[config.mk]
export PLATFORM = asap7
export DESIGN_NAME = ula_seq
export DESIGN_NICKNAME = d
export VERILOG_FILES = /design/src/rtl/ula_pkg.sv /design/src/rtl/ula_seq_rf.sv /design/src/rtl/ula_seq.sv
export SDC_FILE = /design/constraint.sdc
export NUM_CORES = 1
export LEC_CHECK = 0
export BUFFER_PORTS_ARGS = -buffer_cell BUFx4_ASAP7_75t_R
export CAP_MARGIN = 5
export CORE_ASPECT_RATIO = 1.1
export CORE_UTILIZATION = 60
export CORNER = TC
export DETAILED_ROUTE_END_ITERATION = 10
export GPL_TIMING_DRIVEN = 1
export PLACE_DENSITY = 0.9
export REMOVE_ABC_BUFFERS = 1
export SLEW_MARGIN = 20
export SYNTH_ARGS = -nofsm -noshare
export SYNTH_HDL_FRONTEND = slang
export SYNTH_HIERARCHICAL = 1
export SYNTH_MINIMUM_KEEP_SIZE = 0
export SYNTH_SLANG_ARGS = --single-unit
[constraint.sdc]
# times in ps, capacitances in fF
create_clock -name clk -period 478 [get_ports clk]
set_clock_uncertainty 5 [all_clocks]
set_input_delay 23.9 -clock clk [delete_from_list [all_inputs] [get_ports clk]]
set_output_delay 23.9 -clock clk [all_outputs]
set_load 2 [all_outputs]
[src/rtl/ula_pkg.sv]
// ula_pkg: shared constants for the ula_seq operand/opcode driver.
//   - ULA_DW       : ALU data width (only 4 is supported)
//   - OP_ADD..OP_NOT : 3-bit opcodes; bit0/1/2 map onto ALU select x/y/z
//   - state_t      : sequencer state encoding
package ula_pkg;

  localparam int ULA_DW = 4;

  localparam logic [2:0] OP_ADD = 3'd0;
  localparam logic [2:0] OP_SUB = 3'd1;
  localparam logic [2:0] OP_SHL = 3'd2;
  localparam logic [2:0] OP_SHR = 3'd3;
  localparam logic [2:0] OP_AND = 3'd4;
  localparam logic [2:0] OP_OR  = 3'd5;
  localparam logic [2:0] OP_XOR = 3'd6;
  localparam logic [2:0] OP_NOT = 3'd7;

  typedef enum logic [1:0] {
    ST_IDLE  = 2'd0,
    ST_DRIVE = 2'd1,
    ST_RESP  = 2'd2
  } state_t;

endpackage

[src/rtl/ula_seq_rf.sv]
// ula_seq_rf: 2**REG_AW x DW register file for the ALU sequencer.
// Ports:
//   clk, rst                  clock, synchronous active-high reset (clears all entries)
//   i_rd_addr_a/b, o_rd_data_a/b  two asynchronous read ports
//   i_wb_en/addr/data         ALU writeback port (wins on address collision)
//   i_ext_en/addr/data        external write port
import ula_pkg::*;

module ula_seq_rf #(
  parameter int REG_AW = 2,
  parameter int DW     = ULA_DW
) (
  input  logic              clk,
  input  logic              rst,
  input  logic [REG_AW-1:0] i_rd_addr_a,
  input  logic [REG_AW-1:0] i_rd_addr_b,
  output logic [DW-1:0]     o_rd_data_a,
  output logic [DW-1:0]     o_rd_data_b,
  input  logic              i_wb_en,
  input  logic [REG_AW-1:0] i_wb_addr,
  input  logic [DW-1:0]     i_wb_data,
  input  logic              i_ext_en,
  input  logic [REG_AW-1:0] i_ext_addr,
  input  logic [DW-1:0]     i_ext_data
);

  localparam int N_REGS = 2**REG_AW;

  logic [DW-1:0] r_mem [N_REGS];

  // The writeback assignment comes last so it overrides an external write
  // to the same entry on the same edge; different entries both update.
  always_ff @(posedge clk) begin
    if (rst) begin
      for (int i = 0; i < N_REGS; i++) r_mem[i] <= '0;
    end else begin
      if (i_ext_en) r_mem[i_ext_addr] <= i_ext_data;
      if (i_wb_en)  r_mem[i_wb_addr]  <= i_wb_data;
    end
  end

  assign o_rd_data_a = r_mem[i_rd_addr_a];
  assign o_rd_data_b = r_mem[i_rd_addr_b];

endmodule

[src/rtl/ula_seq.sv]
// ula_seq: operand/opcode driver for the 4-bit ALU (ula).
// Accepts an instruction (IDLE), drives the ALU for one cycle (DRIVE),
// captures S into the register file and the result port, then holds the
// result until it is consumed (RESP).
// Ports:
//   clk, rst                         clock, synchronous active-high reset
//   instr_valid/ready, instr_op/ra/rb/rd  instruction handshake
//   wr_en/addr/data                  external register write (any state)
//   alu_a/b, alu_x/y/z, alu_s        ALU interface (x/y/z = op bit 0/1/2)
//   res_valid/ready, res_data/rd     result handshake
//   err                              sticky self-check error
// Optional: define ULA_SEQ_CHECK_EN to build a reference model that flags
// any ALU result differing from the expected value; otherwise err is 0.
import ula_pkg::*;

module ula_seq #(
  parameter int REG_AW = 2,
  parameter int DW     = ULA_DW
) (
  input  logic              clk,
  input  logic              rst,
  input  logic              instr_valid,
  output logic              instr_ready,
  input  logic [2:0]        instr_op,
  input  logic [REG_AW-1:0] instr_ra,
  input  logic [REG_AW-1:0] instr_rb,
  input  logic [REG_AW-1:0] instr_rd,
  input  logic              wr_en,
  input  logic [REG_AW-1:0] wr_addr,
  input  logic [DW-1:0]     wr_data,
  output logic [DW-1:0]     alu_a,
  output logic [DW-1:0]     alu_b,
  output logic [2:0]        alu_x,
  output logic [2:0]        alu_y,
  output logic [2:0]        alu_z,
  input  logic [DW-1:0]     alu_s,
  output logic              res_valid,
  input  logic              res_ready,
  output logic [DW-1:0]     res_data,
  output logic [REG_AW-1:0] res_rd,
  output logic              err
);

  state_t            r_state;
  state_t            w_state_nxt;
  logic              w_accept;
  logic              w_wb_en;
  logic [DW-1:0]     w_rf_a;
  logic [DW-1:0]     w_rf_b;
  logic [DW-1:0]     r_alu_a;
  logic [DW-1:0]     r_alu_b;
  logic [2:0]        r_op;
  logic [REG_AW-1:0] r_rd;
  logic              r_res_valid;
  logic [DW-1:0]     r_res_data;

  ula_seq_rf #(.REG_AW(REG_AW), .DW(DW)) u_rf (
    .clk        (clk),
    .rst        (rst),
    .i_rd_addr_a(instr_ra),
    .i_rd_addr_b(instr_rb),
    .o_rd_data_a(w_rf_a),
    .o_rd_data_b(w_rf_b),
    .i_wb_en    (w_wb_en),
    .i_wb_addr  (r_rd),
    .i_wb_data  (alu_s),
    .i_ext_en   (wr_en),
    .i_ext_addr (wr_addr),
    .i_ext_data (wr_data)
  );

  always_comb begin
    w_state_nxt = r_state;
    instr_ready = 1'b0;
    w_accept    = 1'b0;
    w_wb_en     = 1'b0;
    case (r_state)
      ST_IDLE: begin
        instr_ready = 1'b1;
        w_accept    = instr_valid;
        if (instr_valid) w_state_nxt = ST_DRIVE;
      end
      ST_DRIVE: begin
        w_wb_en     = 1'b1;
        w_state_nxt = ST_RESP;
      end
      ST_RESP: begin
        if (res_ready) w_state_nxt = ST_IDLE;
      end
      default: w_state_nxt = ST_IDLE;
    endcase
  end

  // Operands are sampled from the register file at accept; an external
  // write landing on the same edge is not forwarded.
  always_ff @(posedge clk) begin
    if (rst) begin
      r_state     <= ST_IDLE;
      r_alu_a     <= '0;
      r_alu_b     <= '0;
      r_op        <= '0;
      r_rd        <= '0;
      r_res_valid <= 1'b0;
      r_res_data  <= '0;
    end else begin
      r_state <= w_state_nxt;
      if (w_accept) begin
        r_alu_a <= w_rf_a;
        r_alu_b <= w_rf_b;
        r_op    <= instr_op;
        r_rd    <= instr_rd;
      end
      if (w_wb_en) begin
        r_res_data  <= alu_s;
        r_res_valid <= 1'b1;
      end else if (r_state == ST_RESP && res_ready) begin
        r_res_valid <= 1'b0;
      end
    end
  end

  assign alu_a     = r_alu_a;
  assign alu_b     = r_alu_b;
  assign alu_x     = {2'b00, r_op[0]};
  assign alu_y     = {2'b00, r_op[1]};
  assign alu_z     = {2'b00, r_op[2]};
  assign res_valid = r_res_valid;
  assign res_data  = r_res_data;
  assign res_rd    = r_rd;

`ifdef ULA_SEQ_CHECK_EN
  logic r_err;

  // Shifts by b >= DW fall out of the DW-wide result and give 0.
  function automatic logic [DW-1:0] ref_result(input logic [DW-1:0] a,
                                               input logic [DW-1:0] b,
                                               input logic [2:0]    op);
    case (op)
      OP_ADD:  return a + b;
      OP_SUB:  return a - b;
      OP_SHL:  return a << b;
      OP_SHR:  return a >> b;
      OP_AND:  return a & b;
      OP_OR:   return a | b;
      OP_XOR:  return a ^ b;
      default: return ~a;
    endcase
  endfunction

  always_ff @(posedge clk) begin
    if (rst) begin
      r_err <= 1'b0;
    end else if (w_wb_en && (alu_s != ref_result(r_alu_a, r_alu_b, r_op))) begin
      r_err <= 1'b1;
    end
  end

  assign err = r_err;
`else
  assign err = 1'b0;
`endif

endmodule

==> flow_summary.ini, run 1 <==
[min_path]
holdCritPathClass = input pin to flop
holdPathEnd = r_op[2]
whs_path_depth = 2
hp-start = instr_op[2]

[timing]
fin_crit_sh = 0.680
worst_slew_pin_slew_ps = 133
fmax_mhz = 3080
hold-worst-slack_ps = 3.74
setup_tns_ps = 0
slew_viol_final = 0
period_needed_ps = 325
rsz0062_at_grt = no
slew_headroom = 0.585
final_hold_viol_count = 0
finalSetupViolCount = 0

[worst_setup_path]
r2r_setup_slack_ps = 153
critPathRequiredTime_ps = 514
path_max_fanout = 9
worstSetupPathType = flop to flop
cp_num_buf_inv = 2
critPathLaunchType = flop
critical_path.slowest_cell = DFFHQNx1
reg2reg_from = r_state[1]
path_common_cell = INVx1
arrival_ps = 361
rr_endpoint = u_rf/r_mem[0][1]
crit_path_cell_trace = INVx1, NOR2x1, INVx1, OR4x1, OA211x2, NOR2x2
crit_start = r_state[1]
crit_path_end_kind = flop
max_stage_delay_ps = 73
path_delay_family = simple AND/OR/NAND/NOR gates
rr_worst_depth = 6

[yosys]
synthesis.area_sq_um = 31.7
yosys_warnings = 33
ys_seq_area_frac = 0.331
avgSynthCellArea_sq_um = 0.118
synth.distinct_cells = 29
syn_inst = 268
synth_seq_cells = 36

[layout]
area_growth_syn_to_layout_pct = 16.1
nets = 332
final_cells = 363
n_antenna_cell = 0
drive_gt1_frac = 0.424

[route]
first_pass_iters = 3
vias = 2372
ant_nets = 0
drc = 0
drt_iter0_drc = 56
wl_m4_um = 69
wire_per_inst_um = 1.59
wirelength_um = 578
wl_m2_um = 204
viasPerCell = 6.53
wl_m3_um = 277

[cts]
ctsHoldBuffers = 4
cts_max_level = 2
cts-resized-gates = 0
clk_transition_reported_paths_ps = 32
ctsRootBufferMaster = BUFx2
numClockSinks = 36
clock_latency_ps = 52
cts_tree = built
cts_setup_buffers = 0
clockBufferDepth = 2
cts_buffers = 5

[placement]
gp_congestion = 0.510
hpwlAfterDp_um = 450
dp_cells = 347
io_buffers = 42

[floorplanning]
start_util = 0.634
dieHeight_um = 9.62
row_count = 27
core_sq_um = 50.0
ios = 50
dieArea_sq_um = 85.9
die_w_um = 8.93

[power]
p_leak_nw = 32.6
switchingPower_mw = 0.0606
p_comb_frac = 0.269
cellPowerDensity_nw_per_um2 = 5610
p_total_mw = 0.206
p_int_mw = 0.146
swShare = 0.294
power.share.clock = 0.227
max-vdd-ir-drop_mv = 1.31
pwr-share-seq = 0.504

[flow_run]
max_cap_viol_count = 0

[global_routing]
grt_overflow = 0
grt_pass1_wl_um = 964
grt_use_total = 0.0872
grt_pass1_vias = 2262
grt_max_degree = 34

[outcome]
status = completed
layout by cell type (no fill, tap or decap), types with 2 or more instances in the layout:
cell | Yosys | final
OR5x2 | 2 | 2
OR2x2 | 12 | 12
TIELOx1 | 1 | 7
OR4x1 | 3 | 3
NOR2x1 | 18 | 18
OA21x2 | 5 | 5
AND4x2 | 7 | 7
BUFx2 | 14 | 15
OR3x1 | 8 | 8
NOR2x2 | 4 | 4
AOI21x1 | 8 | 8
INVx1 | 45 | 45
AND4x1 | 3 | 3
NAND2x1 | 21 | 21
OA211x2 | 37 | 37
DFFHQNx1 | 36 | 36
BUFx4 | 0 | 42
OR5x1 | 10 | 10
AO21x1 | 17 | 17
flip-flops by register name (all words and copies together), names as in the netlist:
signal      count
u_rf/r_mem     16
alu_b           4
alu_a           4
res_data        4
r_op            3
res_valid       1
res_rd          2
r_state         2
routing by layer:
layer | GRT usage | part of all wire | vias to the layer above
M1 | - | - | 987
M2 | 0.170 | 0.35 | 1198
M3 | 0.182 | 0.48 | 157
M4 | 0.0377 | 0.12 | 30
M5 | 0.0354 | 0.045 | 0
M6 | 0 | 0 | 0
M7 | 0 | 0 | -
final cells by class:
| type | count | area [sq um] |
|---|---|---|
| Tie cell | 7 | 0.306 |
| Clock buffer | 8 | 0.627 |
| Inverter | 47 | 2.13 |
| Fill cell | 257 | 13.2 |
| Sequential cell | 36 | 10.5 |
| Timing Repair Buffer | 50 | 4.87 |
| Multi-Input combinational cell | 161 | 16.8 |
| Tap cell | 54 | 1.57 |
how the worst max path moves through the flow:
stage / to / slack (ps) / cells after the start
global placement: u_rf/r_mem[0][2] / 164 / 6
floorplan: u_rf/r_mem[0][0] / 176 / 6
global route: u_rf/r_mem[0][0] / 143 / 6
CTS: u_rf/r_mem[0][1] / 155 / 6
finish: u_rf/r_mem[0][1] / 153 / 6
detailed placement: u_rf/r_mem[0][1] / 156 / 6
synth_stat cells, drive strengths merged:
master | count | share of area
BUF | 23 | 0.070
TIELO | 1 | 0.0014
AO31 | 1 | 0.0074
NOR2 | 22 | 0.068
NAND2 | 21 | 0.058
AO21 | 17 | 0.047
AOI21 | 8 | 0.029
OR4 | 4 | 0.013
OA21 | 5 | 0.016
OR2 | 12 | 0.033
INV | 47 | 0.067
AO221 | 1 | 0.0046
NAND3 | 1 | 0.0092
DFFHQN | 36 | 0.33
OR3 | 8 | 0.022
AND4 | 10 | 0.035
OR5 | 12 | 0.045
AND2 | 1 | 0.0028
OA211 | 37 | 0.14
AND3 | 1 | 0.0028
power groups by stage:
stage / clock network (mW) / registers (mW) / logic, mW
after floorplan: 0 / 0.107 / 0.0351
after global placement: 0 / 0.108 / 0.0539
after detailed placement: 0 / 0.108 / 0.0543
after CTS: 0.0470 / 0.104 / 0.0550
after global routing: 0.0494 / 0.104 / 0.0584
final: 0.0467 / 0.104 / 0.0556
stage by stage:
step	area, sq um	util	setup WS, ps
final	36.8	0.736	153
after detailed placement	35.6	0.712	156
after global placement	35.6	0.712	164
after CTS	36.5	0.731	155
after global routing	36.8	0.736	143
after floorplan	29.7	-	176
logic make-up (layout without fill, tap and decap cells):
family / after synthesis / in the layout / share of synthesized area
AO/OA/AOI/OAI: 69 / 69 / 0.241
buffers and inverters: 70 / 105 / 0.137
flip-flops: 36 / 36 / 0.331
other: 1 / 7 / 0.00138
AND/OR/NAND/NOR: 92 / 92 / 0.290
worst register-to-register path: stages (launching register included):
cell and delay [ps]:
DFFHQNx1 73, INVx1 35, NOR2x1 41, INVx1 30, OR4x1 63, OA211x2 58, NOR2x2 10
(Power assumes the default switching activity.)
==> inputs of run 2 (changes only) <==
--- a/config.mk
+++ b/config.mk
@@ -5,14 +5,15 @@
 export SDC_FILE = /design/constraint.sdc
 export NUM_CORES = 1
 export LEC_CHECK = 0
+export ABC_AREA = 1
 export BUFFER_PORTS_ARGS = -buffer_cell BUFx4_ASAP7_75t_R
 export CAP_MARGIN = 5
 export CORE_ASPECT_RATIO = 1.1
-export CORE_UTILIZATION = 60
+export CORE_UTILIZATION = 52
 export CORNER = TC
 export DETAILED_ROUTE_END_ITERATION = 10
 export GPL_TIMING_DRIVEN = 1
-export PLACE_DENSITY = 0.9
+export PLACE_DENSITY = 0.82
 export REMOVE_ABC_BUFFERS = 1
 export SLEW_MARGIN = 20
 export SYNTH_ARGS = -nofsm -noshare
==> constraint.sdc (replaced) <==
# times in ps, capacitances in fF
create_clock -name clk -period 285 [get_ports clk]
set_clock_uncertainty 5 [all_clocks]
set_input_delay 14.25 -clock clk [delete_from_list [all_inputs] [get_ports clk]]
set_output_delay 14.25 -clock clk [all_outputs]
set_load 2 [all_outputs]
==> run 2 against run 1 <==
Net effect: global-route usage decreased by 0.84 points; clock-buffer cell count decreased by 1; total power increased by 86%; largest power group unchanged; utilization decreased by 9.8 points; combinational power increased by 120%; critical endpoint is now u_rf/r_mem[3][3]; critical path type unchanged; highest routed layer unchanged.
==> flow_summary.ini, run 2 <==
[cts]
cts_max_level = 2
numClockSinks = 36
ctsHoldBuffers = 23
cts_tree = built
clockBufferDepth = 2
ctsRootBufferMaster = BUFx2
clock_latency_ps = 54
clk_transition_reported_paths_ps = 37
cts_buffers = 5
cts_setup_buffers = 0
cts-resized-gates = 0

[global_routing]
grt_overflow = 0
grt_pass1_wl_um = 1160
use_m4 = 0.0248
top_usage_layer = M2
grt_max_degree = 18
use_m2 = 0.166
grt_pass1_vias = 2667
grt_use_total = 0.0789
m3_usage = 0.163

[worst_setup_path]
critical_path.slowest_cell = DFFHQNx1
worstSetupPathType = flop to flop
crit_start = r_state[0]
arrival_ps = 289
reg2reg_from = r_state[0]
critPathRequiredTime_ps = 318
critical_path_depth = 8
critPathLaunchType = flop
rr_worst_depth = 8
path_max_fanout = 7
crit_path_cell_trace = INVx2, NAND2x1, INVx1, NAND2x2, NOR2x2, NOR2x2, NAND2x1, OAI21x1
cp_num_buf_inv = 2
max_stage_delay_ps = 64
path_delay_family = simple AND/OR/NAND/NOR gates
crit_path_end_kind = flop

[yosys]
synth_seq_cells = 36
synth_compound_area_frac = 0.196
synthesis.area_sq_um = 38.6
synth_xor_area_frac = 0
ys_seq_area_frac = 0.272
async_flop_share = 0
synth.most_common_cell = INVx1
yosys.area_share.simple = 0.411
synth.distinct_cells = 27
synthFlopType = DFFHQNx1
yosys_warnings = 33
synth.largest_area_cell = DFFHQNx1
synth_area_leaders = DFFHQNx1 27%, NOR3x1 8.3%, NOR2x1 7.9%, NAND2x1 7.7%, AO21x1 7.2%
synth_common_cells = 55 x INVx1, 36 x DFFHQNx1, 35 x NOR2x1
synthAdderAreaFrac = 0
syn_inst = 321
synth_comb_area_leader = simple AND/OR/NAND/NOR gates
synth_top_cell_area_share = 0.272
avgSynthCellArea_sq_um = 0.120

[power]
cellPowerDensity_nw_per_um2 = 8270
p_leak_nw = 37.1
max-vdd-ir-drop_mv = 2.66

[route]
drt_iter0_drc = 35
vias = 2695
wirelength_um = 676
first_pass_iters = 4
viasPerCell = 5.88
wire_per_inst_um = 1.48
ant_nets = 0
drc = 0

[layout]
largest-register = u_rf/r_mem
area_growth_syn_to_layout_pct = 20.1
final_cell_mix = 55 x INVx1, 42 x BUFx4, 36 x DFFHQNx1
nets = 415
n_antenna_cell = 0
drive_gt1_frac = 0.291
final_common_cell = INVx1
largest_reg_flops = 16
fillers = 404

[min_path]
whs_path_depth = 5
hp-start = wr_data[3]
holdCritPathClass = input pin to flop

[floorplanning]
ios = 50
start_util = 0.532
dieHeight_um = 11.0
die_w_um = 10.2
core_sq_um = 72.7
dieArea_sq_um = 113
row_count = 33

[timing]
slew_headroom = 0.723
layout_setup_ws_ps = 29.3
final_hold_viol_count = 0
fin_crit_sh = 0.897
fmax_mhz = 3910
hold-worst-slack_ps = 5.04
rsz0062_at_grt = no
worst_slew_pin_slew_ps = 88.6
slew_viol_final = 0
finalSetupViolCount = 0
period_needed_ps = 256

[placement]
dp_slack_ps = 36.6
gp_congestion = 0.549
hpwlAfterDp_um = 533
io_buffers = 42

[outcome]
status = completed

[flow_run]
max_cap_viol_count = 0
==> run 2: worst reg2reg max path: cells and delay by family, from the launching register on <==
kind / cells / stage delay [ps]
flip-flops: 1 / 64
buffers and inverters: 2 / 37
AND/OR/NAND/NOR: 5 / 124
AO/OA/AOI/OAI: 1 / 10
==> run 2: cells by family after synthesis <==
family / count (synthesis)
buffers and inverters: 76
and+or+nand+nor: 135
DFF: 36
other: 1
AOI/OAI and AO/OA: 73
==> run 2: routing by layer <==
layer	part of all wire	wire length [um]	up-vias
M1	-	-	1132
M2	0.37	253	1423
M6	0	0	0
M5	0.043	29	0
M7	0	0	-
M4	0.078	53	31
M3	0.50	340	109
==> run 2: layout make-up <==
type / instances / area, sq um / share of cell area
Timing Repair Buffer: 75 / 6.84 / 0.147
Sequential cell: 36 / 10.5 / 0.226
Clock inverter: 1 / 0.0729 / 0.00157
Clock buffer: 7 / 0.642 / 0.0138
Multi-Input combinational cell: 208 / 23.5 / 0.506
Inverter: 58 / 2.65 / 0.0572
Tie cell: 7 / 0.306 / 0.00660
Tap cell: 66 / 1.92 / 0.0415
==> run 2: per-stage QoR <==
stage	TNS, ps	instances	power [mW]	utilization	area [sq um]
2_1_floorplan	-1280	309	0.257	-	36.9
5_1_grt	0	458	0.395	0.639	46.4
3_5_place_dp	0	427	0.294	0.606	44.0
3_3_place_gp	0	427	0.293	0.606	44.0
6_report	0	458	0.384	0.639	46.4
4_1_cts	0	458	0.384	0.639	46.4
==> run 2: report_power, final <==
| part | internal [mW] | switching, mW |
|---|---|---|
| sequential | 0.162 | 0.00512 |
| clock | 0.0374 | 0.0539 |
| combinational | 0.0522 | 0.0730 |
==> run 2: final timing paths <==
path / to / slack (ps)
min: u_rf/r_mem[2][3] / 5
min reg2reg: alu_a[3] / 62
max reg2reg: u_rf/r_mem[3][3] / 29
max: u_rf/r_mem[3][3] / 29
==> inputs of run 3 (changes only) <==
--- a/config.mk
+++ b/config.mk
@@ -13,7 +13,7 @@
 export CORNER = TC
 export DETAILED_ROUTE_END_ITERATION = 10
 export GPL_TIMING_DRIVEN = 1
-export PLACE_DENSITY = 0.82
+export PLACE_DENSITY = 0.79
 export REMOVE_ABC_BUFFERS = 1
 export SLEW_MARGIN = 20
 export SYNTH_ARGS = -nofsm -noshare
==> run 3 against run 2 <==
Net effect: final cell count down 0.87%; flip-flop and latch count stayed put; sequential power is essentially flat; design area down 0.75%; clock-buffer cell count unchanged; critical endpoint is now u_rf/r_mem[3][2]; critical path type unchanged.
==> flow_summary.ini, run 3 (synthesis gave the netlist of run 2 again) <==
[cts]
numClockSinks = 36
ctsRootBufferMaster = BUFx2
ctsHoldBuffers = 17
cts_setup_buffers = 0
clock_latency_ps = 52
cts_buffers = 5
cts_tree = built
clk_transition_reported_paths_ps = 33
cts_max_level = 2
clockBufferDepth = 2
cts-resized-gates = 0

[layout]
final_cell_mix = 55 x INVx1, 42 x BUFx4, 36 x DFFHQNx1
fillers = 410
nets = 412
largest_reg_flops = 16
final_area_sq_um = 46.0
drive_gt1_frac = 0.284
largest-register = u_rf/r_mem
final_cells = 454
area_growth_syn_to_layout_pct = 19.2
n_antenna_cell = 0
final_common_cell = INVx1

[floorplanning]
row_count = 33
core_sq_um = 72.7
start_util = 0.532
dieHeight_um = 11.0
dieArea_sq_um = 113
die_w_um = 10.2
ios = 50

[global_routing]
grt_max_degree = 18
grt_overflow = 0
grt_pass1_wl_um = 1150
grt_use_total = 0.0795
grt_pass1_vias = 2581

[min_path]
whs_path_depth = 4
holdCritPathClass = input pin to flop

[route]
wirelength_um = 676
wl_m2_um = 263
wire_per_inst_um = 1.49
wl_m4_um = 45
ant_nets = 0
first_pass_iters = 2
viasPerCell = 5.78
drc = 0
drt_iter0_drc = 41
wl_m3_um = 338
vias = 2626

[placement]
gp_congestion = 0.563
hpwlAfterDp_um = 539
placed_area_sq_um = 43.9
dp_cells = 426
io_buffers = 42

[timing]
period_needed_ps = 262
finalSetupViolCount = 0
final_hold_viol_count = 0
slew_headroom = 0.730
fin_crit_sh = 0.921
rsz0062_at_grt = no
fmax_mhz = 3810
setup_tns_ps = 0
worst_slew_pin_slew_ps = 86.4
slew_viol_final = 0

[worst_setup_path]
worstSetupPathType = flop to flop
rr_worst_depth = 8
crit_path_end_kind = flop
arrival_ps = 296
path_max_fanout = 8
critPathRequiredTime_ps = 318
critPathLaunchType = flop

[power]
p_leak_nw = 36.7
max-vdd-ir-drop_mv = 2.31
p_total_mw = 0.372
cellPowerDensity_nw_per_um2 = 8080

[flow_run]
max_cap_viol_count = 0

[outcome]
status = completed
run 3: cell count changes in the layout (fill, tap and decap cells not counted):
cell    previous run  this run
INVx3              1         0
BUFx2             29        26
BUFx4f             0         2
BUFx3             10         9
BUFx10             1         0
run 3: cell type report:
type	instances	area, sq um	share of cell area
Multi-Input combinational cell	208	23.5	0.509
Sequential cell	36	10.5	0.228
Timing Repair Buffer	72	6.60	0.143
Inverter	58	2.65	0.0576
Tap cell	66	1.92	0.0418
Clock buffer	7	0.598	0.0130
Tie cell	7	0.306	0.00665
run 3: worst paths after layout:
path	startpoint	end	slack, ps
max reg2reg	r_state[0]	u_rf/r_mem[3][2]	23
min reg2reg	alu_a[3]	alu_a[3]	64
min	alu_s[1]	res_data[1]	1
max	r_state[0]	u_rf/r_mem[3][2]	23
run 3: per-stage QoR:
| step | hold WS (ps) | setup slack [ps] | util |
|---|---|---|---|
| 2_1_floorplan | 3.96 | -86.2 | - |
| 3_3_place_gp | 40.9 | 31.1 | 0.604 |
| 3_5_place_dp | 41.4 | 27.2 | 0.604 |
| 4_1_cts | 0.00597 | 23.8 | 0.630 |
| 5_1_grt | 0.153 | 12.1 | 0.634 |
| 6_report | 1.11 | 22.6 | 0.634 |
run 3: layer usage:
layer / up-vias / global-route usage / part of all wire
M1: 1125 / - / -
M2: 1365 / 0.172 / 0.39
M6: 0 / 0 / 0
M5: 0 / 0.0293 / 0.043
M7: - / 0 / 0
M4: 28 / 0.0211 / 0.067
M3: 108 / 0.163 / 0.50
run 3: where the power goes:
group | switching [mW] | internal, mW | leakage [nW]
sequential | 0.00520 | 0.162 | 8.06
combinational | 0.0728 | 0.0516 | 28.0
clock | 0.0494 | 0.0307 | 0.614
total | 0.127 | 0.245 | 36.7
run 3: critical path, cell delays in order (launching register included):
cell and delay (ps):
DFFHQNx1 63, INVx2 12, NAND2x1 14, INVx1 24
NAND2x2 37, NOR2x2 32, NOR2x2 31, NAND2x1 18
OAI21x1 11
